$ cat src/rtl/counter_slot_arbiter.sv
// Round-robin arbiter that hands a shared resource out in fixed-length time slots,
// with an early release on done or request drop and one idle guard cycle between owners.
module counter_slot_arbiter #(
  parameter  int EXPONENT   = 4,
  parameter  int REQUESTERS = 4,
  localparam int IDX_W      = (REQUESTERS > 2) ? $clog2(REQUESTERS) : 1
) (
  input  logic                  i_CLOCK_POS,
  input  logic                  i_RESET_POS,
  input  logic [REQUESTERS-1:0] i_VECTOR_REQUEST,
  input  logic                  i_BIT_DONE,
  output logic [REQUESTERS-1:0] o_VECTOR_GRANT,
  output logic [IDX_W-1:0]      o_VECTOR_OWNER,
  output logic [EXPONENT-1:0]   o_VECTOR_SLOT,
  output logic                  o_BIT_BUSY,
  output logic                  o_BIT_EXPIRE
);

  typedef enum logic [1:0] {IDLE, GRANT, GUARD} state_t;

  state_t                  state_q, state_d;
  logic [REQUESTERS-1:0]   grant_q, grant_d;
  logic [IDX_W-1:0]        owner_q, owner_d;
  logic [EXPONENT-1:0]     slot_q, slot_d;
  logic                    expire_q, expire_d;

  logic                    win_found;
  logic [IDX_W-1:0]        win_idx;
  logic [IDX_W-1:0]        cand;
  logic [REQUESTERS-1:0]   win_onehot;
  logic                    terminal;
  logic                    owner_req;

  // Search starts just above the last owner, so reset value REQUESTERS-1 favours requester 0.
  always_comb begin
    win_found = 1'b0;
    win_idx   = '0;
    cand      = '0;
    for (int i = 0; i < REQUESTERS; i++) begin
      cand = IDX_W'((int'(owner_q) + 1 + i) % REQUESTERS);
      if (!win_found && i_VECTOR_REQUEST[cand]) begin
        win_found = 1'b1;
        win_idx   = cand;
      end
    end
  end

  generate
    for (genvar gi = 0; gi < REQUESTERS; gi++) begin : g_decode
      assign win_onehot[gi] = win_found && (win_idx == IDX_W'(gi));
    end
  endgenerate

  assign terminal  = &slot_q;
  assign owner_req = i_VECTOR_REQUEST[owner_q];

  always_comb begin
    state_d  = state_q;
    grant_d  = grant_q;
    owner_d  = owner_q;
    slot_d   = slot_q;
    expire_d = 1'b0;
    unique case (state_q)
      IDLE, GUARD: begin
        grant_d = '0;
        slot_d  = '0;
        if (win_found) begin
          state_d = GRANT;
          grant_d = win_onehot;
          owner_d = win_idx;
        end else begin
          state_d = IDLE;
        end
      end
      GRANT: begin
        // Only the owner's own request matters here; a coincident done/drop still counts as expiry.
        if (terminal || i_BIT_DONE || !owner_req) begin
          state_d  = GUARD;
          grant_d  = '0;
          slot_d   = '0;
          expire_d = terminal;
        end else begin
          slot_d = slot_q + EXPONENT'(1);
        end
      end
      default: begin
        state_d = IDLE;
        grant_d = '0;
        slot_d  = '0;
      end
    endcase
  end

  always_ff @(posedge i_CLOCK_POS or posedge i_RESET_POS) begin
    if (i_RESET_POS) begin
      state_q  <= IDLE;
      grant_q  <= '0;
      owner_q  <= IDX_W'(REQUESTERS - 1);
      slot_q   <= '0;
      expire_q <= 1'b0;
    end else begin
      state_q  <= state_d;
      grant_q  <= grant_d;
      owner_q  <= owner_d;
      slot_q   <= slot_d;
      expire_q <= expire_d;
    end
  end

  assign o_VECTOR_GRANT = grant_q;
  assign o_VECTOR_OWNER = owner_q;
  assign o_VECTOR_SLOT  = slot_q;
  assign o_BIT_BUSY     = (state_q == GRANT);
  assign o_BIT_EXPIRE   = expire_q;

endmodule
$ cat config.mk
export PLATFORM = asap7
export DESIGN_NAME = counter_slot_arbiter
export DESIGN_NICKNAME = d
export VERILOG_FILES = /design/src/rtl/counter_slot_arbiter.sv
export SDC_FILE = /design/constraint.sdc
export NUM_CORES = 1
export LEC_CHECK = 0
export BUFFER_PORTS_ARGS = -buffer_cell BUFx4_ASAP7_75t_R
export CORE_MARGIN = 1
export CORE_UTILIZATION = 47
export CORNER = TC
export DETAILED_ROUTE_END_ITERATION = 6
export MAX_ROUTING_LAYER = M5
export PLACE_DENSITY = 0.81
export SYNTH_ARGS = -nofsm -noshare
export SYNTH_HDL_FRONTEND = slang
export SYNTH_SLANG_ARGS = --single-unit
$ cat constraint.sdc
# times in ps, capacitances in fF
create_clock -name i_CLOCK_POS -period 265 [get_ports i_CLOCK_POS]
set_clock_uncertainty 15 [all_clocks]
set_input_delay 26.5 -clock i_CLOCK_POS [delete_from_list [all_inputs] [get_ports i_CLOCK_POS]]
set_output_delay 26.5 -clock i_CLOCK_POS [all_outputs]
set_load 1 [all_outputs]
# Yosys cells after proc, flatten, opt, wreduce, memory -nomap -nowiden
# Index checks and enable logic that the tools add are counted.
[word_totals] out_inout_bits=12 word_cells=67 in_bits=7 reg_bits=13
[classes] eq_ne=6 add_sub_neg=5 n_reduce_logical=18 n_lt_le_gt_ge=5 muxes=28
[ops] operator="4-bit 2-to-1 mux" n=4
[ops] operator="2-bit by 3-bit less-than comparator with 1-bit output (second input constant)" n=5
[ops] operator="1-bit 2-to-1 mux" n=12
[ops] operator="1-bit binary-select mux with 2-bit select" n=5
[ops] operator="2-bit 2-to-1 mux" n=5
[ops] operator="4-bit case mux with 2 select lines" n=1
[ops] operator="1-bit logical AND" n=7
[ops] operator="2-bit adder (second input constant)" n=3
[ops] operator="2-bit == test (second input constant)" n=3
[ops] operator="4-bit by 1-bit adder with 4-bit output (second input constant)" n=1
[ops] operator="2-bit by 1-bit == test with 1-bit output (second input constant)" n=2
[ops] operator="1-bit zero test" n=4
[ops] operator="2-bit zero test" n=2
[ops] operator="2-bit case mux with 2 select lines" n=1
[ops] operator="4-bit AND reduction" n=1
[ops] operator="2-bit by 1-bit adder with 2-bit output (second input constant)" n=1
[ops] operator="1-bit logical OR" n=2
[ops] operator="2-bit by 1-bit != test with 1-bit output (second input constant)" n=1
[ops] operator="2-bit AND reduction" n=1
[ops] operator="2-bit OR reduction" n=1

# Logic depth before layout (Yosys ltp)
# Gate-level depths: netlist of run 1.
[logic_depth] word_depth=17 depth_mapped=7

# Least setup slack after synthesis of run 1
# OpenSTA, ideal clock, no wires.
[synth_path] path_kind="register -> register" from="register owner_q[0], in the netlist o_VECTOR_OWNER[0]" to="register grant_q[3], in the netlist o_VECTOR_GRANT[3]" period_less_slack_ps=261.3 slack_ps=3.7 t_arrival_ps=225.5 path_stages_with_launch=8 t_required_ps=229.2 path_cell_list="DFFASRHQNx1 > BUFx6f > NAND2x1 > OA211x2 > OR5x1 > BUFx6f > INVx4 > AO32x2"
[synth_via] elab_chain_len=17 elab_cells_between_ends=35 classes_between="add/sub: 4; eq/ne: 2; mux: 20; reduce/logical: 9"
[synth_lines] element="from (decl)" line_no="23" text="logic [IDX_W-1:0] owner_q, owner_d;"
[synth_lines] element="from (signal assigned)" line_no="98" text="owner_q <= IDX_W'(REQUESTERS - 1);"
[synth_lines] element="from (signal assigned)" line_no="104" text="owner_q <= owner_d;"
[synth_lines] element="branches (longest 17 deep; another with 2-bit by 1-bit adder with 2-bit output)"
[synth_lines] element="to (signal assigned)" line_no="103" text="grant_q <= grant_d;"
[synth_lines] element="to (decl)" line_no="22" text="logic [REQUESTERS-1:0] grant_q, grant_d;"
# Several ways; the timed one is not identified. The select of a mux whose other input is x is not followed.
# A chain may end at the register's enable or synchronous reset.

# Worst setup path in the final report of run 1
[layout_path] from="register owner_q[0], in the netlist o_VECTOR_OWNER[0]" to="register grant_q[2], in the netlist o_VECTOR_GRANT[2]"
# Same word-level chain as after synthesis.

==> metrics, run 1 <==
worst max-slew margin expressed relative to the limit 65.33%; die extent in y 6.669 µm; count of fill cells added during filler insertion 101; f_max 3.747 GHz; number of placement rows 16; Static Leak 11.10 nW; Vias per Instance 5.503; logic gate share of total power 56.7%; total negative setup slack -4.585 ps; CP Class reg2reg; clock latency of the later-clocked register in the worst-skew pair 42 ps; final std cell area, no fill 14.65 µm²; count of boundary I/O pins 19; CTS tree built; maximum vdd drop 5.132 mV; fraction of power spent switching nets 35.99%; post-detail-place hpwl 164.4 µm; count of state elements after synthesis 13; Setup-failing EPs final 3; violated checks setup timing; pin count of the biggest net entering global routing 14; Pre-Repair DR Iteration Count 2; cell class contributing the biggest share of worst-path delay flip-flops; standard cell with the maximum stage delay on the critical path DFFASRHQNx1; share of layout cells above drive strength 1 42.86%; Synth Cell Area 10.25 µm²; CTS Root Buffer Type BUFx2; Worst-Margin Slew 110.9 ps; cell breakdown of the critical path NAND2x1 -> OA211x2 -> OR5x1 -> BUFx3 -> OAI22x1; critical-path maximum fanout 6; P per Cell Area 18,830 nW/µm²; required time of the worst setup path 273 ps; max incr delay on CP 80 ps; effective utilization at floorplan 51.69%; YS warnings 1; GPL Wtd Cong 0.5269; cell area after placement 14.19 µm²; detailed-route wire length 200 µm; result of the run complete, but fails checks; area share of the largest cell type after synthesis 48.08%; number of buffers inserted during clock tree synthesis 3; biggest area contributors in the synthesized netlist DFFASRHQNx1, INVx1, NAND2x1; Seq pwr share 31.0%; Total Die Area 44.48 µm²; total area of sequential cells 4.928 µm²; part of the power in the clock network 12.3%; Period Utilization, post-route 100.7%; share of the yosys chip area belonging to registers 48.08%; Buf+Inv Stages, Crit Path 1; aggregate global-route resource usage 8.031%; min Tclk post-route 266.9 ps; number of distinct library cells after synthesis 27; DRC marker count from the first detailed-route iteration 18; vias in the first global route 800; RSZ-0062 raised after global routing true; critical path launch point type flop; Slew Limit Fails 0; Worst setup EP type flop; Internal 176.5 µW; Antenna Cells 0; die width 6.669 µm; overall power after layout 275.8 µW; nets@finish 127; Simple-Gate Fraction of Synth Area 17.92%; highest-count cells in the layout ignoring fill and taps INVx1, BUFx4, DFFASRHQNx1, TIEHIx1, BUFx3; final global-route overflow total 0; mean instance size in the synthesized netlist 0.1367 µm²; cell taking the most area after synthesis DFFASRHQNx1; arrival time worst endpoint 275 ps; post-synthesis adder-cell area fraction 0%; footprint of the multi-input gates 4.024 µm²; Wirelength per Cell 1.325 µm; Floorplan Core Area 19.83 µm²; number of port buffers 18; total net switching power 99.29 µW; instance count of the mapped netlist 75; combinational family with the most area after synthesis compound AO/OA/AOI/OAI gates; DRC violation count after routing 0; clock edge transition at the registers on the reported setup and hold paths 25 ps; total number of vias 831; setup slack after layout -1.914 ps; area added between synthesis and finish 42.96%; number of buffers between clock root and the deepest sink 2; number of nets with antenna violations after routing 0; XOR/XNOR Fraction of Synth Area 1.565%; share of the synthesized area in compound gates (AO/OA/AOI/OAI) 19.63%; first-pass GRT wire length 334 µm; Final Hold Fails 0; clock net sink count 13; maximum capacitance violations 0; H-tree depth 1; hold crit path type in2async; commonest non-fill, non-tap cell in the layout INVx1
==> Yosys cell counts, drive strengths merged <==
cell and n:
AND2 2, AND3 1, AO21 4, AO22 2
AO32 2, AOI21 1, BUF 2, DFFASRHQN 13
INV 21, NAND2 7, NOR2 4, OA21 2
OA211 2, OA222 1, OAI21 1, OAI22 2
OR2 2, OR3 1, OR4 2, OR5 1
TIEHI 1, XNOR2 1
==> kinds of logic after synthesis <==
| family | count (synthesis) |
|---|---|
| AND/OR/NAND/NOR | 20 |
| AO/OA/AOI/OAI | 17 |
| buffers and inverters | 23 |
| XOR/XNOR | 1 |
| flip-flops | 13 |
| other | 1 |
==> area by class of cell <==
type	instances	share of cell area (%)
Inverter	21	6.667
Tap cell	32	6.368
Timing Repair Buffer	30	20.00
Sequential cell	13	33.63
Multi-Input combinational cell	38	27.46
Tie cell	13	3.881
Clock buffer	4	1.990
==> through the flow <==
| step | util (%) | hold slack, ps | std cells | setup slack [ps] |
|---|---|---|---|---|
| CTS | 73.46 | 16.62 | 150 | -0.4842 |
| global route | 73.90 | 16.53 | 151 | -7.275 |
| detailed placement | 71.54 | 42.56 | 145 | -4.143 |
| finish | 73.90 | 15.05 | 151 | -1.914 |
| floorplan | - | 18.31 | 87 | 3.729 |
| global placement | 71.54 | 42.47 | 145 | -0.3101 |
==> repair_timing <==
item	CTS	global route
setup endpoints to repair	5	9
hold endpoints to repair	11	0
pin swaps	1	2
setup buffers	0	1
hold buffers	1	0
gates resized for setup	1	0
==> power groups by stage <==
stage	logic (mW)	clock network, mW	registers [mW]
after detailed placement	0.152	0	0.0870
final	0.156	0.0339	0.0855
after global placement	0.151	0	0.0865
after CTS	0.154	0.0336	0.0856
after floorplan	0.0983	0	0.0849
after global routing	0.163	0.0365	0.0866
==> per-layer routing <==
metal | routed length [µm] | global-route usage [%] | up-vias
M3 | 103 | 12.48 | 48
M5 | 14 | 3.082 | 0
M1 | - | - | 314
M4 | 15 | 2.718 | 17
M7 | 0 | - | -
M6 | 0 | - | 0
M2 | 67 | 12.04 | 452
==> worst reg2reg max path: cells and delay by family, from the launching register on <==
| kind | cells | stage delay, ps |
|---|---|---|
| AND/OR/NAND/NOR | 2 | 74 |
| buffers and inverters | 1 | 31 |
| AO/OA/AOI/OAI | 2 | 47 |
| flip-flops | 1 | 80 |
==> state kept, by name, summed over array words and instances, names as in the netlist <==
| signal | cells |
|---|---|
| o_VECTOR_OWNER | 2 |
| state_q | 2 |
| o_VECTOR_GRANT | 4 |
| o_VECTOR_SLOT | 4 |
| o_BIT_EXPIRE | 1 |
==> final timing paths <==
kind	start	to	slack, ps	cells after the start
worst min-delay path	i_RESET_POS	state_q[0]	15	3
min in group i_CLOCK_POS	i_VECTOR_REQUEST[2]	o_VECTOR_GRANT[0]	29	4
max in group asynchronous	i_RESET_POS	o_VECTOR_OWNER[0]	165	3
worst max register to register	o_VECTOR_OWNER[0]	o_VECTOR_GRANT[2]	-2	5
worst max-delay path	o_VECTOR_OWNER[0]	o_VECTOR_GRANT[2]	-2	5
worst min register to register	o_VECTOR_GRANT[0]	o_VECTOR_GRANT[0]	42	1
Note: power is estimated with default switching activity, not from simulation.
==> run 2: changes to the inputs <==
==> config.mk (replaced) <==
export PLATFORM = asap7
export DESIGN_NAME = counter_slot_arbiter
export DESIGN_NICKNAME = d
export VERILOG_FILES = /design/src/rtl/counter_slot_arbiter.sv
export SDC_FILE = /design/constraint.sdc
export NUM_CORES = 1
export LEC_CHECK = 0
export CORE_MARGIN = 1
export CORE_UTILIZATION = 54
export CORNER = TC
export DETAILED_ROUTE_END_ITERATION = 6
export DONT_BUFFER_PORTS = 1
export MAX_ROUTING_LAYER = M5
export PLACE_DENSITY = 0.8
export SYNTH_ARGS = -nofsm -noshare
export SYNTH_HDL_FRONTEND = slang
export SYNTH_SLANG_ARGS = --single-unit
==> run 2 against run 1 <==
The flow now finishes without violations; via count shrank 9.1%; non-clock buffer count shrank 17; global-route usage is essentially flat; routed wire length shrank 1.5%; maximum frequency grew 3.5%; critical path depth is the same; highest routed layer unchanged; cell count shrank 13%; sequential cell count is the same; largest power group unchanged; core utilization shrank 0.81 points.
==> metrics, run 2 (synthesized netlist as in run 1, its figures left out) <==
Worst-Margin Slew 49.60 ps (was 110.9 ps); maximum capacitance violations 0 (unchanged); min Tclk post-route 257.8 ps (was 266.9 ps); number of placement rows 15 (was 16); count of boundary I/O pins 19 (unchanged); number of buffers inserted during clock tree synthesis 3 (unchanged); Buf+Inv Stages, Crit Path 1 (unchanged); fraction of the core area covered by cells at the end of the flow 73.08% (was 73.90%); Total Die Area 40.40 µm² (was 44.48 µm²); CP Class reg2reg (unchanged); detailed-route wire length 197 µm (was 200 µm); effective utilization at floorplan 58.58% (was 51.69%); Static Leak 7.951 nW (was 11.10 nW); vias in the first global route 702 (was 800); pin count of the biggest net entering global routing 12 (was 14); final std cell area, no fill 12.79 µm² (was 14.65 µm²); hold crit path type in2reg (was in2async); arrival time worst endpoint 268 ps (was 275 ps); number of buffers between clock root and the deepest sink 2 (unchanged); worst max-slew margin expressed relative to the limit 84.50% (was 65.33%); clock net sink count 13 (unchanged); critical-path maximum fanout 7 (was 6); result of the run finished clean (was complete, but fails checks); Slew Limit Fails 0 (unchanged); Setup-failing EPs final 0 (was 3); clock edge transition at the registers on the reported setup and hold paths 24 ps (was 25 ps); area added between synthesis and finish 24.75% (was 42.96%); standard cell with the maximum stage delay on the critical path DFFASRHQNx1 (unchanged); P per Cell Area 19,030 nW/µm² (was 18,830 nW/µm²); f_max 3.879 GHz (was 3.747 GHz); Vias per Instance 5.720 (was 5.503); final global-route overflow total 0 (unchanged); DRC violation count after routing 0 (unchanged); required time of the worst setup path 275 ps (was 273 ps); number of nets with antenna violations after routing 0 (unchanged); post-detail-place hpwl 153.6 µm (was 164.4 µm); placed instance count 122 (was 145); Worst setup EP type flop (unchanged); cell class contributing the biggest share of worst-path delay flip-flops (unchanged); CTS Root Buffer Type BUFx2 (unchanged); Pre-Repair DR Iteration Count 2 (unchanged); Wirelength per Cell 1.492 µm (was 1.325 µm); post-route insts no fill 132 (was 151); aggregate global-route resource usage 8.019% (was 8.031%); total number of vias 755 (was 831); Final Hold Fails 0 (unchanged); worst hold margin 2.957 ps (was 15.05 ps); GPL Wtd Cong 0.5344 (was 0.5269); H-tree depth 1 (unchanged); Antenna Cells 0 (unchanged); critical path launch point type flop (unchanged); Floorplan Core Area 17.50 µm² (was 19.83 µm²); number of port buffers 0 (was 18); clock latency of the later-clocked register in the worst-skew pair 42 ps (about the same); commonest non-fill, non-tap cell in the layout INVx1 (unchanged); max incr delay on CP 76 ps (was 80 ps); die extent in y 6.356 µm (was 6.669 µm); die width 6.356 µm (was 6.669 µm); cell breakdown of the critical path NAND2x1 -> OA211x2 -> OR5x1 -> BUFx6f -> OAI22x1 (was NAND2x1 -> OA211x2 -> OR5x1 -> BUFx3 -> OAI22x1); CTS tree built (unchanged); RSZ-0062 raised after global routing false (was true); maximum vdd drop 4.722 mV (was 5.132 mV); cell area after placement 12.03 µm² (was 14.19 µm²); DRC marker count from the first detailed-route iteration 2 (was 18); highest-count cells in the layout ignoring fill and taps INVx1, DFFASRHQNx1, TIEHIx1, BUFx2 (was INVx1, BUFx4, DFFASRHQNx1, TIEHIx1, BUFx3); Period Utilization, post-route 97.28% (was 100.7%); share of layout cells above drive strength 1 33.33% (was 42.86%); first-pass GRT wire length 312 µm (was 334 µm); total negative setup slack 0 ps (was -4.585 ps); nets@finish 110 (was 127)
-- run 2: repair_timing --
action | 4_1_cts | 5_1_grt
endpoints found under the setup margin | 0 | 4
endpoints found under the hold margin | 13 | 2
setup buffers | 0 | 1
hold buffers | 4 | 1
gates resized for setup | 0 | 1
-- run 2: metrics by stage --
stage / power (mW) / setup slack, ps
6_report: 0.2434 / 7.214
3_3_place_gp: 0.2027 / 6.023
4_1_cts: 0.2390 / 1.982
2_1_floorplan: 0.1831 / 3.729
3_5_place_dp: 0.2049 / 1.842
5_1_grt: 0.2512 / 1.535
-- run 2: where the power goes --
part / switching [mW] / total (mW) / internal (mW)
registers: 0.0129 / 0.0845 / 0.0716
logic: 0.0626 / 0.125 / 0.0622
clock network: 0.0187 / 0.0340 / 0.0153
total: 0.0943 / 0.243 / 0.149
-- run 2: tightest hold or removal path: stages --
cell and delay (ps):
NAND2x1 7, OAI21x1 7, AO21x2 26, OAI22x1 11
-- run 2: path summary, 6_finish.rpt --
kind                                     start           endpoint  slack, ps  depth (start not counted)
setup / recovery             o_VECTOR_OWNER[0]  o_VECTOR_GRANT[2]          7                          5
hold / removal             i_VECTOR_REQUEST[1]  o_VECTOR_GRANT[0]          3                          4
setup reg to reg             o_VECTOR_OWNER[0]  o_VECTOR_GRANT[2]          7                          5
hold reg to reg              o_VECTOR_GRANT[0]  o_VECTOR_GRANT[0]         43                          1
max in group asynchronous          i_RESET_POS   o_VECTOR_SLOT[3]        174                          5
min in group asynchronous          i_RESET_POS  o_VECTOR_OWNER[1]          7                          4
-- run 2: final cells by class --
type | instances | area (µm²)
Sequential cell | 13 | 4.928
Timing Repair Buffer | 13 | 1.123
Inverter | 21 | 0.9769
Tie cell | 13 | 0.5686
Multi-Input combinational cell | 38 | 4.024
Clock buffer | 4 | 0.2916
Fill cell | 104 | 4.709
Tap cell | 30 | 0.8748
-- run 2: routing by layer --
| layer | part of all wire, % | global-route usage [%] | up-vias | routed length [µm] |
|---|---|---|---|---|
| M2 | 34 | 11.92 | 415 | 66 |
| M6 | 0 | - | 0 | 0 |
| M4 | 7.6 | 2.062 | 16 | 15 |
| M3 | 52 | 13.03 | 44 | 103 |
| M5 | 5.6 | 2.950 | 0 | 11 |
| M1 | - | - | 280 | - |
| M7 | 0 | - | - | 0 |
==> run 3: changes to the inputs <==
--- a/config.mk
+++ b/config.mk
@@ -6,12 +6,13 @@
 export NUM_CORES = 1
 export LEC_CHECK = 0
 export CORE_MARGIN = 1
-export CORE_UTILIZATION = 54
+export CORE_UTILIZATION = 25
 export CORNER = TC
 export DETAILED_ROUTE_END_ITERATION = 6
 export DONT_BUFFER_PORTS = 1
 export MAX_ROUTING_LAYER = M5
-export PLACE_DENSITY = 0.8
+export PLACE_DENSITY = 0.48
+export SKIP_LAST_GASP = 1
 export SYNTH_ARGS = -nofsm -noshare
 export SYNTH_HDL_FRONTEND = slang
 export SYNTH_SLANG_ARGS = --single-unit
==> run 3 against run 2 <==
Design area up 2.5%; critical path depth is the same; non-clock buffer count fell by 2; largest power group unchanged; sequential share of layout area fell by 0.94 points.
==> metrics, run 3 (synthesized netlist as in run 1, its figures left out) <==
die width 8.403 µm (was 6.356 µm); Internal 148.5 µW (was 149.1 µW); Pre-Repair DR Iteration Count 2 (unchanged); pin count of the biggest net entering global routing 12 (unchanged); count of boundary I/O pins 19 (unchanged); number of port buffers 0 (unchanged); M2 Wirelength 74 µm (was 66 µm); cell breakdown of the critical path NAND2x1 -> OA211x2 -> OR5x1 -> BUFx6f -> OAI22x1 (unchanged); CTS Root Buffer Type BUFx2 (unchanged); DRC marker count from the first detailed-route iteration 5 (was 2); area added between synthesis and finish 27.88% (was 24.75%); Static Leak 7.708 nW (was 7.951 nW); commonest non-fill, non-tap cell in the layout INVx1 (unchanged); overall power after layout 240.9 µW (was 243.4 µW); arrival time worst endpoint 267 ps (was 268 ps); CP Class reg2reg (unchanged); Floorplan Core Area 39.57 µm² (was 17.50 µm²); clock net sink count 13 (unchanged); Worst-Margin Slew 51.83 ps (was 49.60 ps); worst-case reg-to-reg path depth 5 (unchanged); total negative setup slack 0 ps (unchanged); die extent in y 8.403 µm (was 6.356 µm); end of the worst register-to-register path o_VECTOR_GRANT[2] (unchanged); Final Hold Fails 0 (unchanged); max incr delay on CP 77 ps (was 76 ps); P per Cell Area 18,380 nW/µm² (was 19,030 nW/µm²); part of the power in the clock network 13.9% (was 14.0%); count of fill cells added during filler insertion 189 (was 104); capturing instance or port of the critical path o_VECTOR_GRANT[2] (unchanged); detailed-route wire length 202 µm (was 197 µm); aggregate global-route resource usage 5.032% (was 8.019%); footprint of the multi-input gates 4.024 µm² (unchanged); Slew Limit Fails 0 (unchanged); required time of the worst setup path 272 ps (was 275 ps); Period Utilization, post-route 98.04% (was 97.28%); logic gate share of total power 50.7% (was 51.3%); GPL Wtd Cong 0.5324 (was 0.5344); clock latency of the later-clocked register in the worst-skew pair 41 ps (was 42 ps); Worst setup EP type flop (unchanged); nets@finish 108 (was 110); Antenna Cells 0 (unchanged); clock edge transition at the registers on the reported setup and hold paths 24 ps (about the same); total area of sequential cells 4.928 µm² (unchanged); share of layout cells above drive strength 1 33.00% (was 33.33%); min Tclk post-route 259.8 ps (was 257.8 ps); RSZ-0062 raised after global routing true (was false); H-tree depth 1 (unchanged); highest-count cells in the layout ignoring fill and taps INVx1, DFFASRHQNx1, TIEHIx1, BUFx2, NAND2x1 (was INVx1, DFFASRHQNx1, TIEHIx1, BUFx2); first-pass GRT wire length 327 µm (was 312 µm); vias in the first global route 718 (was 702); standard cell with the maximum stage delay on the critical path DFFASRHQNx1 (unchanged); CTS tree built (unchanged); total number of vias 702 (was 755); worst hold margin 1.554 ps (was 2.957 ps); number of buffers inserted during clock tree synthesis 3 (unchanged); worst slack at placement 1.136 ps (was 1.842 ps); final global-route overflow total 0 (unchanged); Setup-failing EPs final 0 (unchanged); hold crit path type in2reg (unchanged); amount of wire on M4 after detailed routing 21 µm (was 15 µm); result of the run finished clean (unchanged); Seq pwr share 35.4% (was 34.7%); post-detail-place hpwl 158.9 µm (was 153.6 µm); Vias per Instance 4.808 (was 5.720); maximum vdd drop 3.983 mV (was 4.722 mV); setup slack after layout 5.205 ps (was 7.214 ps); number of cells on the worst hold path 3 (was 4); number of nets with antenna violations after routing 0 (unchanged); startpoint of the worst-slack reg-to-reg timing path o_VECTOR_OWNER[0] (unchanged); number of buffers between clock root and the deepest sink 2 (unchanged); total net switching power 92.45 µW (was 94.27 µW); fraction of power spent switching nets 38.37% (was 38.74%); effective utilization at floorplan 25.90% (was 58.58%); setup slack of the worst register-to-register path 5 ps (was 7 ps); critical-path maximum fanout 7 (unchanged); Total Die Area 70.61 µm² (was 40.40 µm²); DRC violation count after routing 0 (unchanged); launch point of the critical path o_VECTOR_OWNER[0] (unchanged); number of placement rows 23 (was 15); maximum capacitance violations 0 (unchanged); f_max 3.849 GHz (was 3.879 GHz); worst max-slew margin expressed relative to the limit 83.80% (was 84.50%); critical path launch point type flop (unchanged); Wirelength per Cell 1.384 µm (was 1.492 µm); total M3 wirelength after detailed routing 97 µm (was 103 µm)
[run 3: cell types whose count changed in the layout (fill, tap and decap cells not counted)]
cell / change
BUFx2: -1
BUFx3: -1
INVx2: +1
INVx1: -1
[run 3: power groups by stage]
stage                     combinational [mW]  clock (mW)  sequential [mW]
after floorplan                       0.0983           0           0.0849
after global placement                 0.118           0           0.0862
after detailed placement               0.119           0           0.0867
after CTS                              0.121      0.0343           0.0853
after global routing                   0.130      0.0363           0.0866
final                                  0.122      0.0335           0.0853
[run 3: routing by layer]
layer	share of wire (%)	vias up	GRT usage, %
M3	48	43	7.363
M5	4.0	0	1.890
M6	0	0	-
M2	37	374	8.174
M7	0	-	-
M1	-	276	-
M4	10	9	1.561
[run 3: critical path, delay by kind of cell (launching register included)]
family,cells,cell delay [ps]
buffers and inverters,1,30
AND/OR/NAND/NOR,2,69
AO/OA/AOI/OAI,2,49
flip-flops,1,77
[run 3: final cells by class]
class / instances / area share (%)
Tie cell: 13 / 4.338
Inverter: 21 / 7.564
Sequential cell: 13 / 37.60
Timing Repair Buffer: 11 / 7.342
Clock buffer: 4 / 2.225
Tap cell: 46 / 10.23
Multi-Input combinational cell: 38 / 30.70
[run 3: what timing repair did]
action / 4_1_cts / 5_1_grt
pin swaps: 0 / 7
setup buffers: 0 / 1
resized for setup: 1 / 1
endpoints found under the setup margin: 1 / 7
hold buffers: 4 / 0
endpoints found under the hold margin: 13 / 0
[run 3: worst min-delay path by stage]
stage,start,end,slack [ps]
after floorplan,i_RESET_POS,o_BIT_EXPIRE,18
after global placement,i_RESET_POS,o_BIT_EXPIRE,25
final,i_VECTOR_REQUEST[2],o_VECTOR_GRANT[0],2
after CTS,i_VECTOR_REQUEST[2],o_VECTOR_GRANT[0],0.3
after detailed placement,i_RESET_POS,o_BIT_EXPIRE,25
after global routing,i_VECTOR_REQUEST[2],o_VECTOR_GRANT[0],1
[run 3: metrics by stage]
step / instances / area, µm² / utilization, %
finish: 146 / 13.11 / 33.12
global route: 146 / 13.11 / 33.12
CTS: 145 / 13.01 / 32.87
detailed placement: 137 / 12.41 / 31.36
global placement: 137 / 12.41 / 31.36
floorplan: 87 / 10.77 / -
